--- config.mk ---
export PLATFORM = asap7
export DESIGN_NAME = usb_tx_pkt_ctrl
export DESIGN_NICKNAME = d
export VERILOG_FILES = /design/src/rtl/usb_pkg.sv /design/src/rtl/usb_crc16_byte.sv /design/src/rtl/usb_tx_pkt_ctrl.sv
export SDC_FILE = /design/constraint.sdc
export NUM_CORES = 1
export LEC_CHECK = 0
export BUFFER_PORTS_ARGS = -buffer_cell BUFx2_ASAP7_75t_R
export CORE_ASPECT_RATIO = 0.8
export CORE_MARGIN = 0.5
export CORE_UTILIZATION = 25
export CORNER = TC
export CTS_CLUSTER_DIAMETER = 20
export CTS_CLUSTER_SIZE = 30
export DETAILED_ROUTE_END_ITERATION = 8
export MAX_ROUTING_LAYER = M5
export SYNTH_ARGS = -nofsm -noshare
export SYNTH_HDL_FRONTEND = slang
export SYNTH_HIERARCHICAL = 1
export SYNTH_MINIMUM_KEEP_SIZE = 0
export SYNTH_SLANG_ARGS = --single-unit
--- constraint.sdc ---
# times in ps, capacitances in fF
create_clock -name clk -period 290 [get_ports clk]
set_clock_uncertainty 10 [all_clocks]
set_input_delay 29 -clock clk [delete_from_list [all_inputs] [get_ports clk]]
set_output_delay 29 -clock clk [all_outputs]
set_load 5 [all_outputs]
--- src/rtl/usb_pkg.sv ---
// Shared definitions for the USB transmit path: PID codes, the packet
// sequencer state encoding and the CRC16 constants.
package usb_pkg;

  // PID nibbles as they appear in the low half of the PID byte.
  localparam logic [3:0] PID_ACK   = 4'b0010;
  localparam logic [3:0] PID_NAK   = 4'b1010;
  localparam logic [3:0] PID_STALL = 4'b1110;
  localparam logic [3:0] PID_DATA0 = 4'b0011;
  localparam logic [3:0] PID_DATA1 = 4'b1011;

  // PID[1:0] distinguishes the packet class.
  localparam logic [1:0] PID_TYPE_HS   = 2'b10;
  localparam logic [1:0] PID_TYPE_DATA = 2'b11;

  // CRC16: polynomial 0x8005 processed LSB-first, so the shift register
  // uses the bit-reflected polynomial.
  localparam logic [15:0] CRC16_POLY     = 16'hA001;
  localparam logic [15:0] CRC16_INIT     = 16'hFFFF;
  localparam logic [15:0] CRC16_RESIDUAL = 16'h800D;

  typedef enum logic [2:0] {
    ST_IDLE,
    ST_SYNC,
    ST_PID,
    ST_PAYLOAD,
    ST_CRC_LO,
    ST_CRC_HI,
    ST_EOP,
    ST_DONE
  } tx_state_t;

endpackage

--- src/rtl/usb_crc16_byte.sv ---
// Combinational CRC16 update for one byte, bits consumed LSB-first in the
// same order they leave on the wire.
module usb_crc16_byte
  import usb_pkg::*;
(
  input  logic [15:0] crc_in,
  input  logic [7:0]  data_in,
  output logic [15:0] crc_out
);

  // Eight unrolled shift/xor steps of the reflected CRC register.
  always_comb begin
    // NOTE: combinational logic uses blocking '=' and assigns every output
    // first, so each loop step sees the previous one and no latch is inferred.
    crc_out = crc_in;
    for (int i = 0; i < 8; i++) begin
      if (crc_out[0] ^ data_in[i]) begin
        crc_out = (crc_out >> 1) ^ CRC16_POLY;
      end else begin
        crc_out = crc_out >> 1;
      end
    end
  end

endmodule

--- src/rtl/usb_tx_pkt_ctrl.sv ---
// Transmit packet sequencer: feeds SYNC, PID, payload and CRC16 bytes to the
// bit encoder one byte per byte_req, then requests EOP and reports status.
module usb_tx_pkt_ctrl
  import usb_pkg::*;
#(
  parameter int          MAX_LEN   = 64,
  parameter logic [7:0]  SYNC_BYTE = 8'h80
) (
  input  logic       clk,
  input  logic       n_rst,
  input  logic       tx_start,
  input  logic [3:0] tx_pid,
  input  logic [6:0] tx_len,
  input  logic [7:0] fifo_rdata,
  input  logic       fifo_empty,
  output logic       fifo_rd,
  input  logic       byte_req,
  input  logic       eop_done,
  output logic       sending,
  output logic [7:0] data,
  output logic       send_eop,
  output logic       tx_busy,
  output logic       tx_done,
  output logic       tx_error
);

  localparam logic [7:0] MAX_LEN_W = 8'(MAX_LEN);

  tx_state_t   state_q, state_d;
  logic [15:0] crc_q, crc_d, crc_next;
  logic [6:0]  rem_q, rem_d;
  logic [6:0]  len_q, len_d;
  logic [3:0]  pid_q, pid_d;
  logic        underrun_q, underrun_d;
  logic [7:0]  data_d;
  logic        sending_d, send_eop_d, fifo_rd_d, busy_d, done_d, error_d;
  logic        req_bad;

  usb_crc16_byte u_crc (
    .crc_in  (crc_q),
    .data_in (fifo_rdata),
    .crc_out (crc_next)
  );

  // A request is rejected for a non-handshake/non-data PID or an oversize data payload.
  always_comb begin
    req_bad = 1'b0;
    if (tx_pid[1:0] != PID_TYPE_HS && tx_pid[1:0] != PID_TYPE_DATA) begin
      req_bad = 1'b1;
    end else if (tx_pid[1:0] == PID_TYPE_DATA && {1'b0, tx_len} > MAX_LEN_W) begin
      req_bad = 1'b1;
    end
  end

  // Next-state and next-output decode; every output is registered below.
  always_comb begin
    state_d    = state_q;
    crc_d      = crc_q;
    rem_d      = rem_q;
    len_d      = len_q;
    pid_d      = pid_q;
    underrun_d = underrun_q;
    data_d     = data;
    sending_d  = sending;
    send_eop_d = send_eop;
    busy_d     = tx_busy;
    fifo_rd_d  = 1'b0;
    done_d     = 1'b0;
    error_d    = 1'b0;

    case (state_q)
      ST_IDLE: begin
        if (tx_start) begin
          if (req_bad) begin
            error_d = 1'b1;
          end else begin
            data_d     = SYNC_BYTE;
            sending_d  = 1'b1;
            busy_d     = 1'b1;
            crc_d      = CRC16_INIT;
            pid_d      = tx_pid;
            len_d      = tx_len;
            underrun_d = 1'b0;
            state_d    = ST_SYNC;
          end
        end
      end

      ST_SYNC: begin
        if (byte_req) begin
          data_d  = {~pid_q, pid_q};
          state_d = ST_PID;
        end
      end

      ST_PID: begin
        if (byte_req) begin
          if (pid_q[1:0] != PID_TYPE_DATA) begin
            send_eop_d = 1'b1;
            state_d    = ST_EOP;
          end else if (len_q == 7'd0) begin
            data_d  = ~crc_q[7:0];
            state_d = ST_CRC_LO;
          end else if (fifo_empty) begin
            // Nothing to send for the first payload byte: abort the packet.
            error_d    = 1'b1;
            underrun_d = 1'b1;
            send_eop_d = 1'b1;
            state_d    = ST_EOP;
          end else begin
            fifo_rd_d = 1'b1;
            data_d    = fifo_rdata;
            crc_d     = crc_next;
            rem_d     = len_q - 7'd1;
            state_d   = ST_PAYLOAD;
          end
        end
      end

      ST_PAYLOAD: begin
        if (byte_req) begin
          if (rem_q == 7'd0) begin
            data_d  = ~crc_q[7:0];
            state_d = ST_CRC_LO;
          end else if (fifo_empty) begin
            // Underrun: the packet is cut short and its CRC is never sent.
            error_d    = 1'b1;
            underrun_d = 1'b1;
            send_eop_d = 1'b1;
            state_d    = ST_EOP;
          end else begin
            fifo_rd_d = 1'b1;
            data_d    = fifo_rdata;
            crc_d     = crc_next;
            rem_d     = rem_q - 7'd1;
          end
        end
      end

      ST_CRC_LO: begin
        if (byte_req) begin
          data_d  = ~crc_q[15:8];
          state_d = ST_CRC_HI;
        end
      end

      ST_CRC_HI: begin
        if (byte_req) begin
          send_eop_d = 1'b1;
          state_d    = ST_EOP;
        end
      end

      ST_EOP: begin
        // byte_req is irrelevant here; only eop_done moves the sequencer on.
        if (eop_done) begin
          sending_d  = 1'b0;
          send_eop_d = 1'b0;
          done_d     = ~underrun_q;
          state_d    = ST_DONE;
        end
      end

      ST_DONE: begin
        busy_d  = 1'b0;
        data_d  = 8'h00;
        state_d = ST_IDLE;
      end

      default: state_d = ST_IDLE;
    endcase
  end

  // State, datapath and output registers; reset aborts any packet in flight.
  always_ff @(posedge clk or negedge n_rst) begin
    // NOTE: sequential state uses non-blocking '<=' so all registers update
    // together from the values present before the edge.
    if (!n_rst) begin
      state_q    <= ST_IDLE;
      crc_q      <= CRC16_INIT;
      rem_q      <= '0;
      len_q      <= '0;
      pid_q      <= '0;
      underrun_q <= 1'b0;
      data       <= 8'h00;
      sending    <= 1'b0;
      send_eop   <= 1'b0;
      fifo_rd    <= 1'b0;
      tx_busy    <= 1'b0;
      tx_done    <= 1'b0;
      tx_error   <= 1'b0;
    end else begin
      state_q    <= state_d;
      crc_q      <= crc_d;
      rem_q      <= rem_d;
      len_q      <= len_d;
      pid_q      <= pid_d;
      underrun_q <= underrun_d;
      data       <= data_d;
      sending    <= sending_d;
      send_eop   <= send_eop_d;
      fifo_rd    <= fifo_rd_d;
      tx_busy    <= busy_d;
      tx_done    <= done_d;
      tx_error   <= error_d;
    end
  end

endmodule

==> metrics.csv, run 1 <==
stage,metric,value,unit
grt,grt_pass1_vias,3920,
routing,wl,1260,um
routing,dr.pass1.iters,2,
timing,fin_hold_ws,2.82,ps
setup_path,cp_data_required_time,323,ps
die,io_pins,39,
grt,grt_max_degree,21,
timing,setup_viol,40,
timing,max_freq,3320,MHz
place,dp_slack,-14.6,ps
setup_path,r2r_setup_slack,-11,ps
finish,drive_gt1_frac,0.445,
yosys,synth_seq_area_share,0.392,
setup_path,startpoint,state_q[2],
yosys,ys_warn_count,33,
hold_path,hold_class,input port to flip-flop,
yosys,synth_area,50.3,um2
power,power_density,24100,mW/mm2
yosys,netlist.top_cell.by_area,DFFASRHQNx1,
status,outcome,"finished, violations left",
place,routabilityCongestion,0.649,
die,rows,46,
grt,grtUsageTotal,0.0852,
timing,fin_crit_sh,1.04,
grt,grt_pass1_wl,1950,um
finish,syn2layout_area_growth,36.8,%
yosys,avgSynthCellArea,0.142,um2
power,p_sw,0.700,mW
yosys,ys_types,41,
yosys,synth_area_leaders,"DFFASRHQNx1 (39%), AOI22x1 (5.5%), INVx1 (5.2%), XNOR2x2 (4.8%), AO21x1 (4.5%)",
timing,worst_slew_pin_slew,91.9,ps
routing,drc_errors,0,
setup_path,path_max_fanout,9,
clock_tree,cts-buffers-inserted,5,
clock_tree,clockBufferDepth,2,
setup_path,worstReg2RegStart,state_q[2],
routing,wl_m2,523,um
yosys,ys_ff_latch,52,
clock_tree,root_buffer,BUFx4,
finish,nets,579,
grt,grt_overflow_total,0,
power,power.internal,0.956,mW
setup_path,arrival,334,ps
clock_tree,cts_tree,built,
clock_tree,clock_latency,61,ps
die,initial_core_util,0.257,
clock_tree,clkTransAtPathRegs,32,ps
power,clockPowerShare,0.068,
timing,hold_violations,0,
setup_path,start_kind,flip-flop,
status,failed_checks,setup timing,
yosys,netlist_instances,355,
die,core-area,196,um2
power,pwr-share-seq,0.240,
finish,diodes,0,
place,dp_cells,593,
power,swShare,0.423,
setup_path,rr_worst_depth,8,
routing,wl_m3,617,um
timing,worst_slack,-11.2,ps
yosys,synth_top_cell_area_share,0.392,
power,power.ir.vdd_worst,6400,uV
setup_path,critPathCapture,crc_q[11],
power,combPwrFrac,0.692,
die,die_w,16.9,um
yosys,ys_async_sr_fraction,1.00,
place,hpwl,963,um
setup_path,worstSetupEndpointType,flip-flop,
die,die_h,13.7,um
clock_tree,htreeDepth,2,
routing,vias_per_cell,6.34,
clock_tree,clock-sinks,52,
place,dpl_cell_area,63.4,um2
timing,setup_tns,-266,ps
routing,drt-initial-drc-count,125,
die,die_area,231,um2
run,maxCapViolCount,0,
timing,period_needed,301,ps
routing,ant_nets,0,
finish,post-route-cell-area,68.7,um2
routing,routed-wl-m4,97,um
finish,fin_cells,647,
routing,wl_per_cell,1.95,um
setup_path,reg2reg_to,crc_q[11],
timing,finalMaxSlewViolations,0,
timing,rsz0062_at_grt,yes,
timing,slew_headroom,0.713,
power,p_leak,55.0,nW
routing,via_count,4099,
setup_path,criticalPathCategory,flip-flop to flip-flop,
finish,nFillCells,953,
yosys,synthFlopType,DFFASRHQNx1,
place,io_buffer_count,38,
-- worst min path at each step --
stage / slack [ps] / to / start / depth (start not counted)
detailed placement: 40 / sending / eop_done / 2
global route: 1 / data[6] / fifo_rdata[6] / 3
finish: 3 / sending / eop_done / 4
floorplan: -8 / crc_q[0] / n_rst / 0
CTS: 0.3 / data[3] / fifo_rdata[3] / 3
global placement: 40 / sending / eop_done / 2
-- power by group through the flow --
stage	clock network [mW]	registers (mW)	logic, mW
after floorplan	0	0.418	0.776
after global placement	0	0.403	1.05
after CTS	0.115	0.397	1.09
final	0.113	0.397	1.15
after global routing	0.120	0.402	1.19
after detailed placement	0	0.405	1.06
-- sequential cells by signal (all words and copies together), names as in the netlist --
register    flops
send_eop        1
len_q           7
state_q         3
fifo_rd         1
rem_q           7
underrun_q      1
tx_error        1
tx_busy         1
pid_q           4
tx_done         1
sending         1
crc_q          16
data            8
-- per-layer routing --
layer  part of all wire  track usage  up-vias
M4                0.077       0.0181       35
M3                 0.49        0.126      204
M7                    0            -        -
M2                 0.41        0.163     2294
M5                0.021       0.0133        0
M6                    0            -        0
M1                    -            -     1566
-- cell usage after synthesis, drive strengths merged, types with 8 or more instances --
library cell,count
AND2,8
XOR2,8
AO21,27
INV,62
XNOR2,19
BUF,18
DFFASRHQN,52
AO221,10
NAND2,20
AOI22,19
OA21,21
AND3,23
AO22,14
-- placed cells by master, fill, tap and decap left out, types with 3 or more instances in the layout --
cell	instances
BUFx3	71
BUFx2	70
INVx1	58
DFFASRHQNx1	52
TIEHIx1	52
AO21x1	25
AND3x1	21
OA21x2	21
AOI22x1	19
NAND2x1	17
XNOR2x2	15
BUFx6f	15
AO22x1	14
AO221x1	10
NAND2x2	6
AND2x2	6
OR2x2	6
AO32x1	6
XOR2x2	6
AOI21x1	5
OAI21x1	5
OA211x2	5
BUFx4	5
NOR2x1	4
XNOR2x1	4
AND4x2	3
AOI211x1	3
INVx4	3
-- final cells by class --
cell class                 instances  area (um2)  share of cell area
multi-input combinational        225        26.9               0.392
sequential                        52        19.7               0.287
timing repair buffer             156        13.5               0.196
inverter                          62        2.83              0.0412
tap                               92        2.68              0.0390
tie                               52        2.27              0.0331
clock buffer                       5       0.510             0.00742
clock inverter                     3       0.277             0.00403
-- through the flow --
step	utilization	total power, mW
global placement	0.324	1.45
CTS	0.343	1.61
floorplan	-	1.19
finish	0.351	1.66
global route	0.351	1.72
detailed placement	0.324	1.46
-- what timing repair did --
item,in CTS,in global routing
endpoints found under the setup margin,43,48
cloned,0,3
hold buffers,29,3
resized for setup,12,11
pin swaps,5,12
endpoints found under the hold margin,31,3
setup buffers,4,7
-- worst max-delay path, cell delays in order (launching register included) --
cell and delay [ps]:
DFFASRHQNx1 66, BUFx6f 26, AND5x1 29, OAI21x1 14, AND4x2 48, AND2x4 23, OAI21x1 15, BUFx6f 28
AOI22x1 16
-- kinds of logic (layout without fill, tap and decap cells) --
group / Yosys count / count (layout) / share of synthesized area
buffers and inverters: 80 / 226 / 0.0934
and+or+nand+nor: 75 / 78 / 0.139
AOI/OAI and AO/OA: 120 / 120 / 0.286
xor gates and xnor gates: 27 / 27 / 0.0879
DFF: 52 / 52 / 0.392
other: 1 / 52 / 0.000870
Power figures use the tool's default switching activity.
==> run 2, diff against run 1 <==
--- a/config.mk
+++ b/config.mk
@@ -8,12 +8,13 @@
 export BUFFER_PORTS_ARGS = -buffer_cell BUFx2_ASAP7_75t_R
 export CORE_ASPECT_RATIO = 0.8
 export CORE_MARGIN = 0.5
-export CORE_UTILIZATION = 25
+export CORE_UTILIZATION = 54
 export CORNER = TC
 export CTS_CLUSTER_DIAMETER = 20
 export CTS_CLUSTER_SIZE = 30
 export DETAILED_ROUTE_END_ITERATION = 8
 export MAX_ROUTING_LAYER = M5
+export PLACE_DENSITY = 0.78
 export SYNTH_ARGS = -nofsm -noshare
 export SYNTH_HDL_FRONTEND = slang
 export SYNTH_HIERARCHICAL = 1
==> run 2 against run 1 <==
The flow still finishes with violations (setup timing). Non-clock buffer count fell by 4. Flip-flop and latch count did not move. Critical endpoint unchanged. Via count rose by 3.8%. Core utilization rose by 41 points. Hold slack improved by 0.055 ps.
==> metrics.csv, run 2 (synthesis results as in run 1) <==
stage,metric,value,unit,change
finish,reg.largest.list,"crc_q (16), data (8)",,
die,initial_core_util,0.562,,+0.305
die,die_h,9.63,um,-30%
die,die_area,113,um2,-51%
place,dpl_cell_area,62.6,um2,-1.3%
setup_path,arrival,338,ps,+4 ps
timing,fin_hold_ws,2.87,ps,+0.0552 ps
timing,max_freq,3260,MHz,-1.7%
timing,rsz0062_at_grt,yes,,
setup_path,path_max_fanout,8,,-1
timing,period_needed,306,ps,+5.11 ps
clock_tree,clkTransAtPathRegs,30,ps,-2 ps
grt,grt_pass1_vias,3942,,+0.56%
timing,finalMaxSlewViolations,0,,unchanged
timing,setup_tns,-541,ps,-275 ps
power,power_density,24500,mW/mm2,+1.5%
finish,final_common_cell,BUFx3,,
power,p_leak,56.1,nW,+2.1%
timing,setup_viol,48,,+20%
clock_tree,root_buffer,BUFx4,,
routing,wl,1160,um,-8.5%
die,die_w,11.8,um,-30%
setup_path,worstSetupEndpointType,flip-flop,,
power,finalPower,1.66,mW,+0.48%
routing,wl_m3,550,um,-11%
power,power.ir.vdd_worst,11500,uV,+80%
timing,slew_headroom,0.660,,-0.0523
routing,dr.pass1.iters,4,,+2
timing,worst_slack,-16.3,ps,-5.11 ps
clock_tree,clockBufferDepth,2,,unchanged
clock_tree,clock_latency,59,ps,-2 ps
place,dp_cells,559,,-5.7%
finish,nFillCells,426,,-55%
place,io_buffer_count,38,,unchanged
clock_tree,cts_tree,built,,
finish,final_cell_mix,"BUFx3 (66), BUFx2 (65), INVx1 (58)",,
timing,worst_slew_pin_slew,109,ps,+16.7 ps
finish,top_register,crc_q,,
clock_tree,cts-buffers-inserted,5,,unchanged
timing,fin_crit_sh,1.06,,+0.0176
routing,drt-initial-drc-count,125,,unchanged
run,maxCapViolCount,0,,unchanged
setup_path,cp_data_required_time,321,ps,about the same
status,failed_checks,setup timing,,
grt,grt_max_degree,20,,-4.8%
routing,vias_per_cell,6.95,,+9.7%
die,io_pins,39,,unchanged
grt,grtUsageTotal,0.169,,+0.0834
grt,grt_pass1_wl,1860,um,-4.9%
clock_tree,htreeDepth,2,,unchanged
finish,nets,574,,-0.86%
finish,syn2layout_area_growth,35.3,%,
clock_tree,clock-sinks,52,,unchanged
finish,fin_cells,612,,-5.4%
finish,drive_gt1_frac,0.444,,-0.00141
routing,via_count,4253,,+3.8%
routing,ant_nets,0,,unchanged
place,hpwl,858,um,-11%
status,outcome,"finished, violations left",,
routing,routed-wl-m4,184,um,+90%
finish,largest_register_ffs,16,,unchanged
die,core-area,89.5,um2,-54%
timing,hold_violations,0,,unchanged
setup_path,start_kind,flip-flop,,
routing,wl_m2,397,um,-24%
finish,post-route-cell-area,68.0,um2,-1.0%
routing,drc_errors,0,,unchanged
grt,grt_overflow_total,0,,unchanged
place,routabilityCongestion,0.672,,+3.5%
routing,wl_per_cell,1.89,um,-3.3%
finish,diodes,0,,unchanged
die,rows,31,,-33%
setup_path,criticalPathCategory,flip-flop to flip-flop,,
hold_path,hold_class,input port to flip-flop,,
run 2: changes by cell type in the layout (fill, tap and decap cells not counted), sizes merged:
cell,delta
OA21,+1
NAND2,-2
BUF,-3
INV,-1
run 2: power breakdown:
part           total (mW)  switching, mW  internal (mW)  leakage [nW]
sequential          0.398         0.0583          0.340          9.60
combinational        1.15          0.556          0.591          45.5
clock               0.120         0.0706         0.0491          1.08
run 2: layout make-up:
| class | instances | area (um2) | share of cell area |
|---|---|---|---|
| multi-input cells | 224 | 26.7 | 0.392 |
| flip-flops and latches | 52 | 19.7 | 0.290 |
| repair buffers | 152 | 13.8 | 0.203 |
| inverters | 62 | 2.86 | 0.0420 |
| well taps | 62 | 1.81 | 0.0266 |
| tie cells | 52 | 2.27 | 0.0334 |
| clock buffers | 6 | 0.714 | 0.0105 |
| clock inverters | 2 | 0.160 | 0.00236 |
run 2: critical path, cell delays in order (launching register included):
cell	delay (ps)
DFFASRHQNx1	71
BUFx6f	29
BUFx6f	21
OAI21x1	8
AO21x1	20
AND4x2	40
AND2x4	22
OAI21x1	16
BUFx6f	29
AOI22x1	17
run 2: what timing repair did:
| action | 4_1_cts | 5_1_grt |
|---|---|---|
| pin swaps | 16 | 12 |
| cloned | 1 | 1 |
| hold buffers | 25 | 3 |
| endpoints found under the setup margin | 46 | 49 |
| gates resized for setup | 9 | 12 |
| setup buffers | 8 | 8 |
| hold endpoints to repair | 36 | 3 |
run 2: final timing paths:
| path | slack (ps) | cells after the start | start | endpoint |
|---|---|---|---|---|
| max in group asynchronous | 183 | 4 | n_rst | len_q[3] |
| hold reg to reg | 49 | 1 | crc_q[15] | crc_q[15] |
| setup reg to reg | -16 | 9 | state_q[0] | crc_q[11] |
| setup / recovery | -16 | 9 | state_q[0] | crc_q[11] |
| hold / removal | 3 | 4 | eop_done | sending |
| min in group asynchronous | 13 | 3 | n_rst | crc_q[14] |
run 2: per-stage QoR:
| stage | worst slack [ps] | utilization |
|---|---|---|
| floorplan | -33.1 | - |
| global placement | -11.8 | 0.699 |
| detailed placement | -15.9 | 0.699 |
| CTS | -9.71 | 0.742 |
| global route | -21.7 | 0.760 |
| finish | -16.3 | 0.760 |
run 2: layer usage:
| metal | part of all wire | track usage |
|---|---|---|
| M5 | 0.020 | 0.0236 |
| M6 | 0 | - |
| M7 | 0 | - |
| M2 | 0.34 | 0.322 |
| M3 | 0.48 | 0.258 |
| M4 | 0.16 | 0.0325 |
==> run 3, diff against run 2 <==
--- a/config.mk
+++ b/config.mk
@@ -13,6 +13,7 @@
 export CTS_CLUSTER_DIAMETER = 20
 export CTS_CLUSTER_SIZE = 30
 export DETAILED_ROUTE_END_ITERATION = 8
+export HOLD_SLACK_MARGIN = 10.0
 export MAX_ROUTING_LAYER = M5
 export PLACE_DENSITY = 0.78
 export SYNTH_ARGS = -nofsm -noshare
==> run 3 against run 2 <==
Die area is the same. Sequential share of layout area shrank 0.37 points. Flip-flop and latch count is the same. Clock-buffer cell count is the same. Worst setup slack lost 0.97 ps. Register-to-register slack is essentially flat. Clock power is essentially flat. Cell count grew 1.8%. Critical path type unchanged. First-iteration DRC count shrank 11%. Highest routed layer unchanged. The run still ends with setup timing unresolved. Power grew 0.66%. Non-clock buffer count grew 11. Routed wire length grew 2.0%.
==> metrics.csv, run 3 (synthesis results as in run 1) <==
stage,metric,value,unit,change
setup_path,cp_data_required_time,320,ps,about the same
clock_tree,clock_latency,60,ps,about the same
power,p_leak,56.8,nW,+1.2%
routing,routed-wl-m4,188,um,+2.2%
clock_tree,root_buffer,BUFx4,,
die,io_pins,39,,unchanged
grt,grt_max_degree,20,,unchanged
place,hpwl,858,um,unchanged
grt,grtUsageTotal,0.171,,+0.00229
setup_path,start_kind,flip-flop,,
grt,grt_pass1_wl,1880,um,+1.4%
routing,via_count,4325,,+1.7%
status,failed_checks,setup timing,,
grt,grt_pass1_vias,3980,,+0.96%
routing,wl_m2,403,um,+1.5%
timing,slew_headroom,0.662,,+0.00179
power,finalPower,1.68,mW,+0.66%
timing,worst_slack,-17.3,ps,-0.971 ps
power,power_density,24300,mW/mm2,-0.62%
finish,largest_register_ffs,16,,unchanged
die,die_w,11.8,um,unchanged
clock_tree,cts_tree,built,,
setup_path,cp_cell_sequence,"BUFx6f, BUFx6f, OAI21x1, AO21x1, AND4x2, AND2x4, OAI21x1, BUFx6f, AOI22x1",,
setup_path,worstSetupEndpointType,flip-flop,,
finish,nets,585,,+1.9%
run,maxCapViolCount,0,,unchanged
status,outcome,"finished, violations left",,
routing,wl_per_cell,1.89,um,+0.19%
finish,nFillCells,429,,+0.70%
routing,drt-initial-drc-count,111,,-11%
clock_tree,clockBufferDepth,2,,unchanged
die,core-area,89.5,um2,unchanged
setup_path,crit_top_cell,BUFx6f,,
grt,grt_overflow_total,0,,unchanged
timing,period_needed,307,ps,+0.971 ps
setup_path,critical_path.top_delay_family,buffers and inverters,,
clock_tree,htreeDepth,2,,unchanged
clock_tree,clkTransAtPathRegs,31,ps,about the same
place,io_buffer_count,38,,unchanged
routing,wl,1180,um,+2.0%
setup_path,worst_path_largest_cell_delay,71,ps,about the same
die,initial_core_util,0.562,,unchanged
finish,syn2layout_area_growth,37.1,%,
setup_path,path_max_fanout,8,,unchanged
timing,setup_viol,47,,-2.1%
finish,drive_gt1_frac,0.458,,+0.0145
setup_path,crit_path_top_delay_cell,DFFASRHQNx1,,
finish,final_common_cell,BUFx2,,
timing,hold_violations,0,,unchanged
timing,max_freq,3250,MHz,-0.32%
routing,drc_errors,0,,unchanged
die,die_h,9.63,um,unchanged
clock_tree,cts-buffers-inserted,5,,unchanged
finish,diodes,0,,unchanged
hold_path,hold_class,input port to asynchronous set/reset pin,,
die,die_area,113,um2,unchanged
setup_path,arrival,338,ps,about the same
timing,worst_slew_pin_slew,108,ps,-0.573 ps
finish,top_register,crc_q,,
routing,dr.pass1.iters,4,,unchanged
timing,finalMaxSlewViolations,0,,unchanged
finish,reg.largest.list,"crc_q (16), data (8)",,
clock_tree,clock-sinks,52,,unchanged
setup_path,crit_buf_inv,3,,unchanged
routing,ant_nets,0,,unchanged
place,routabilityCongestion,0.672,,unchanged
routing,vias_per_cell,6.94,,-0.10%
power,power.ir.vdd_worst,11700,uV,+2.0%
timing,fin_hold_ws,13.3,ps,+10.4 ps
timing,fin_crit_sh,1.06,,+0.00335
finish,final_cell_mix,"BUFx2 (76), BUFx3 (66), INVx1 (58)",,
routing,wl_m3,562,um,+2.2%
setup_path,criticalPathCategory,flip-flop to flip-flop,,
timing,rsz0062_at_grt,yes,,
die,rows,31,,unchanged
-- run 3: path summary, 6_finish.rpt --
kind                             from   endpoint  slack [ps]  cells past startpoint
hold / removal                  n_rst  crc_q[14]          13                      3
setup reg to reg           state_q[0]   crc_q[2]         -17                      9
setup / recovery           state_q[0]   crc_q[2]         -17                      9
hold reg to reg               tx_busy    tx_busy          49                      1
min in group clk            tx_len[3]   len_q[3]          14                      4
max in group asynchronous       n_rst   len_q[3]         183                      4
-- run 3: worst reg2reg max path, stage by stage, from the launching register on --
cell and delay, ps:
DFFASRHQNx1 71, BUFx6f 29, BUFx6f 24, OAI21x1 9
AO21x1 20, AND4x2 40, AND2x4 22, OAI21x1 16
BUFx6f 29, AOI22x1 19
-- run 3: power by group --
group / internal [mW] / switching, mW
sequential: 0.340 / 0.0580
combinational: 0.597 / 0.560
clock: 0.0491 / 0.0707
-- run 3: final cells by class --
type                            instances  area, um2  area share
Timing Repair Buffer                  163       14.6       0.212
Multi-Input combinational cell        224       26.8       0.388
Tie cell                               52       2.27      0.0330
Clock inverter                          2      0.160     0.00233
Clock buffer                            6      0.714      0.0104
Sequential cell                        52       19.7       0.286
Tap cell                               62       1.81      0.0262
Inverter                               62       2.86      0.0415
-- run 3: repair_timing --
item | in CTS | in global routing
gates resized for setup | 9 | 14
endpoints found under the setup margin | 46 | 49
hold endpoints to repair | 43 | 1
setup buffers | 8 | 8
hold buffers | 37 | 2
cloned | 1 | 1
pin swaps | 16 | 14
-- run 3: routing by layer --
| layer | vias to the layer above | GRT usage | share of wire |
|---|---|---|---|
| M2 | 2328 | 0.327 | 0.34 |
| M3 | 387 | 0.265 | 0.48 |
| M4 | 33 | 0.0293 | 0.16 |
| M1 | 1577 | - | - |
| M6 | 0 | - | 0 |
| M5 | 0 | 0.0225 | 0.020 |
| M7 | - | - | 0 |
-- run 3: per-stage QoR --
| stage | setup slack (ps) | utilization | cell area (um2) | setup TNS, ps | instances |
|---|---|---|---|---|---|
| after floorplan | -33.1 | - | 52.9 | -465 | 406 |
| after global placement | -11.8 | 0.699 | 62.6 | -287 | 559 |
| after detailed placement | -15.9 | 0.699 | 62.6 | -514 | 559 |
| after CTS | -9.71 | 0.751 | 67.2 | -248 | 613 |
| after global routing | -21.8 | 0.770 | 68.9 | -781 | 623 |
| final | -17.3 | 0.770 | 68.9 | -582 | 623 |
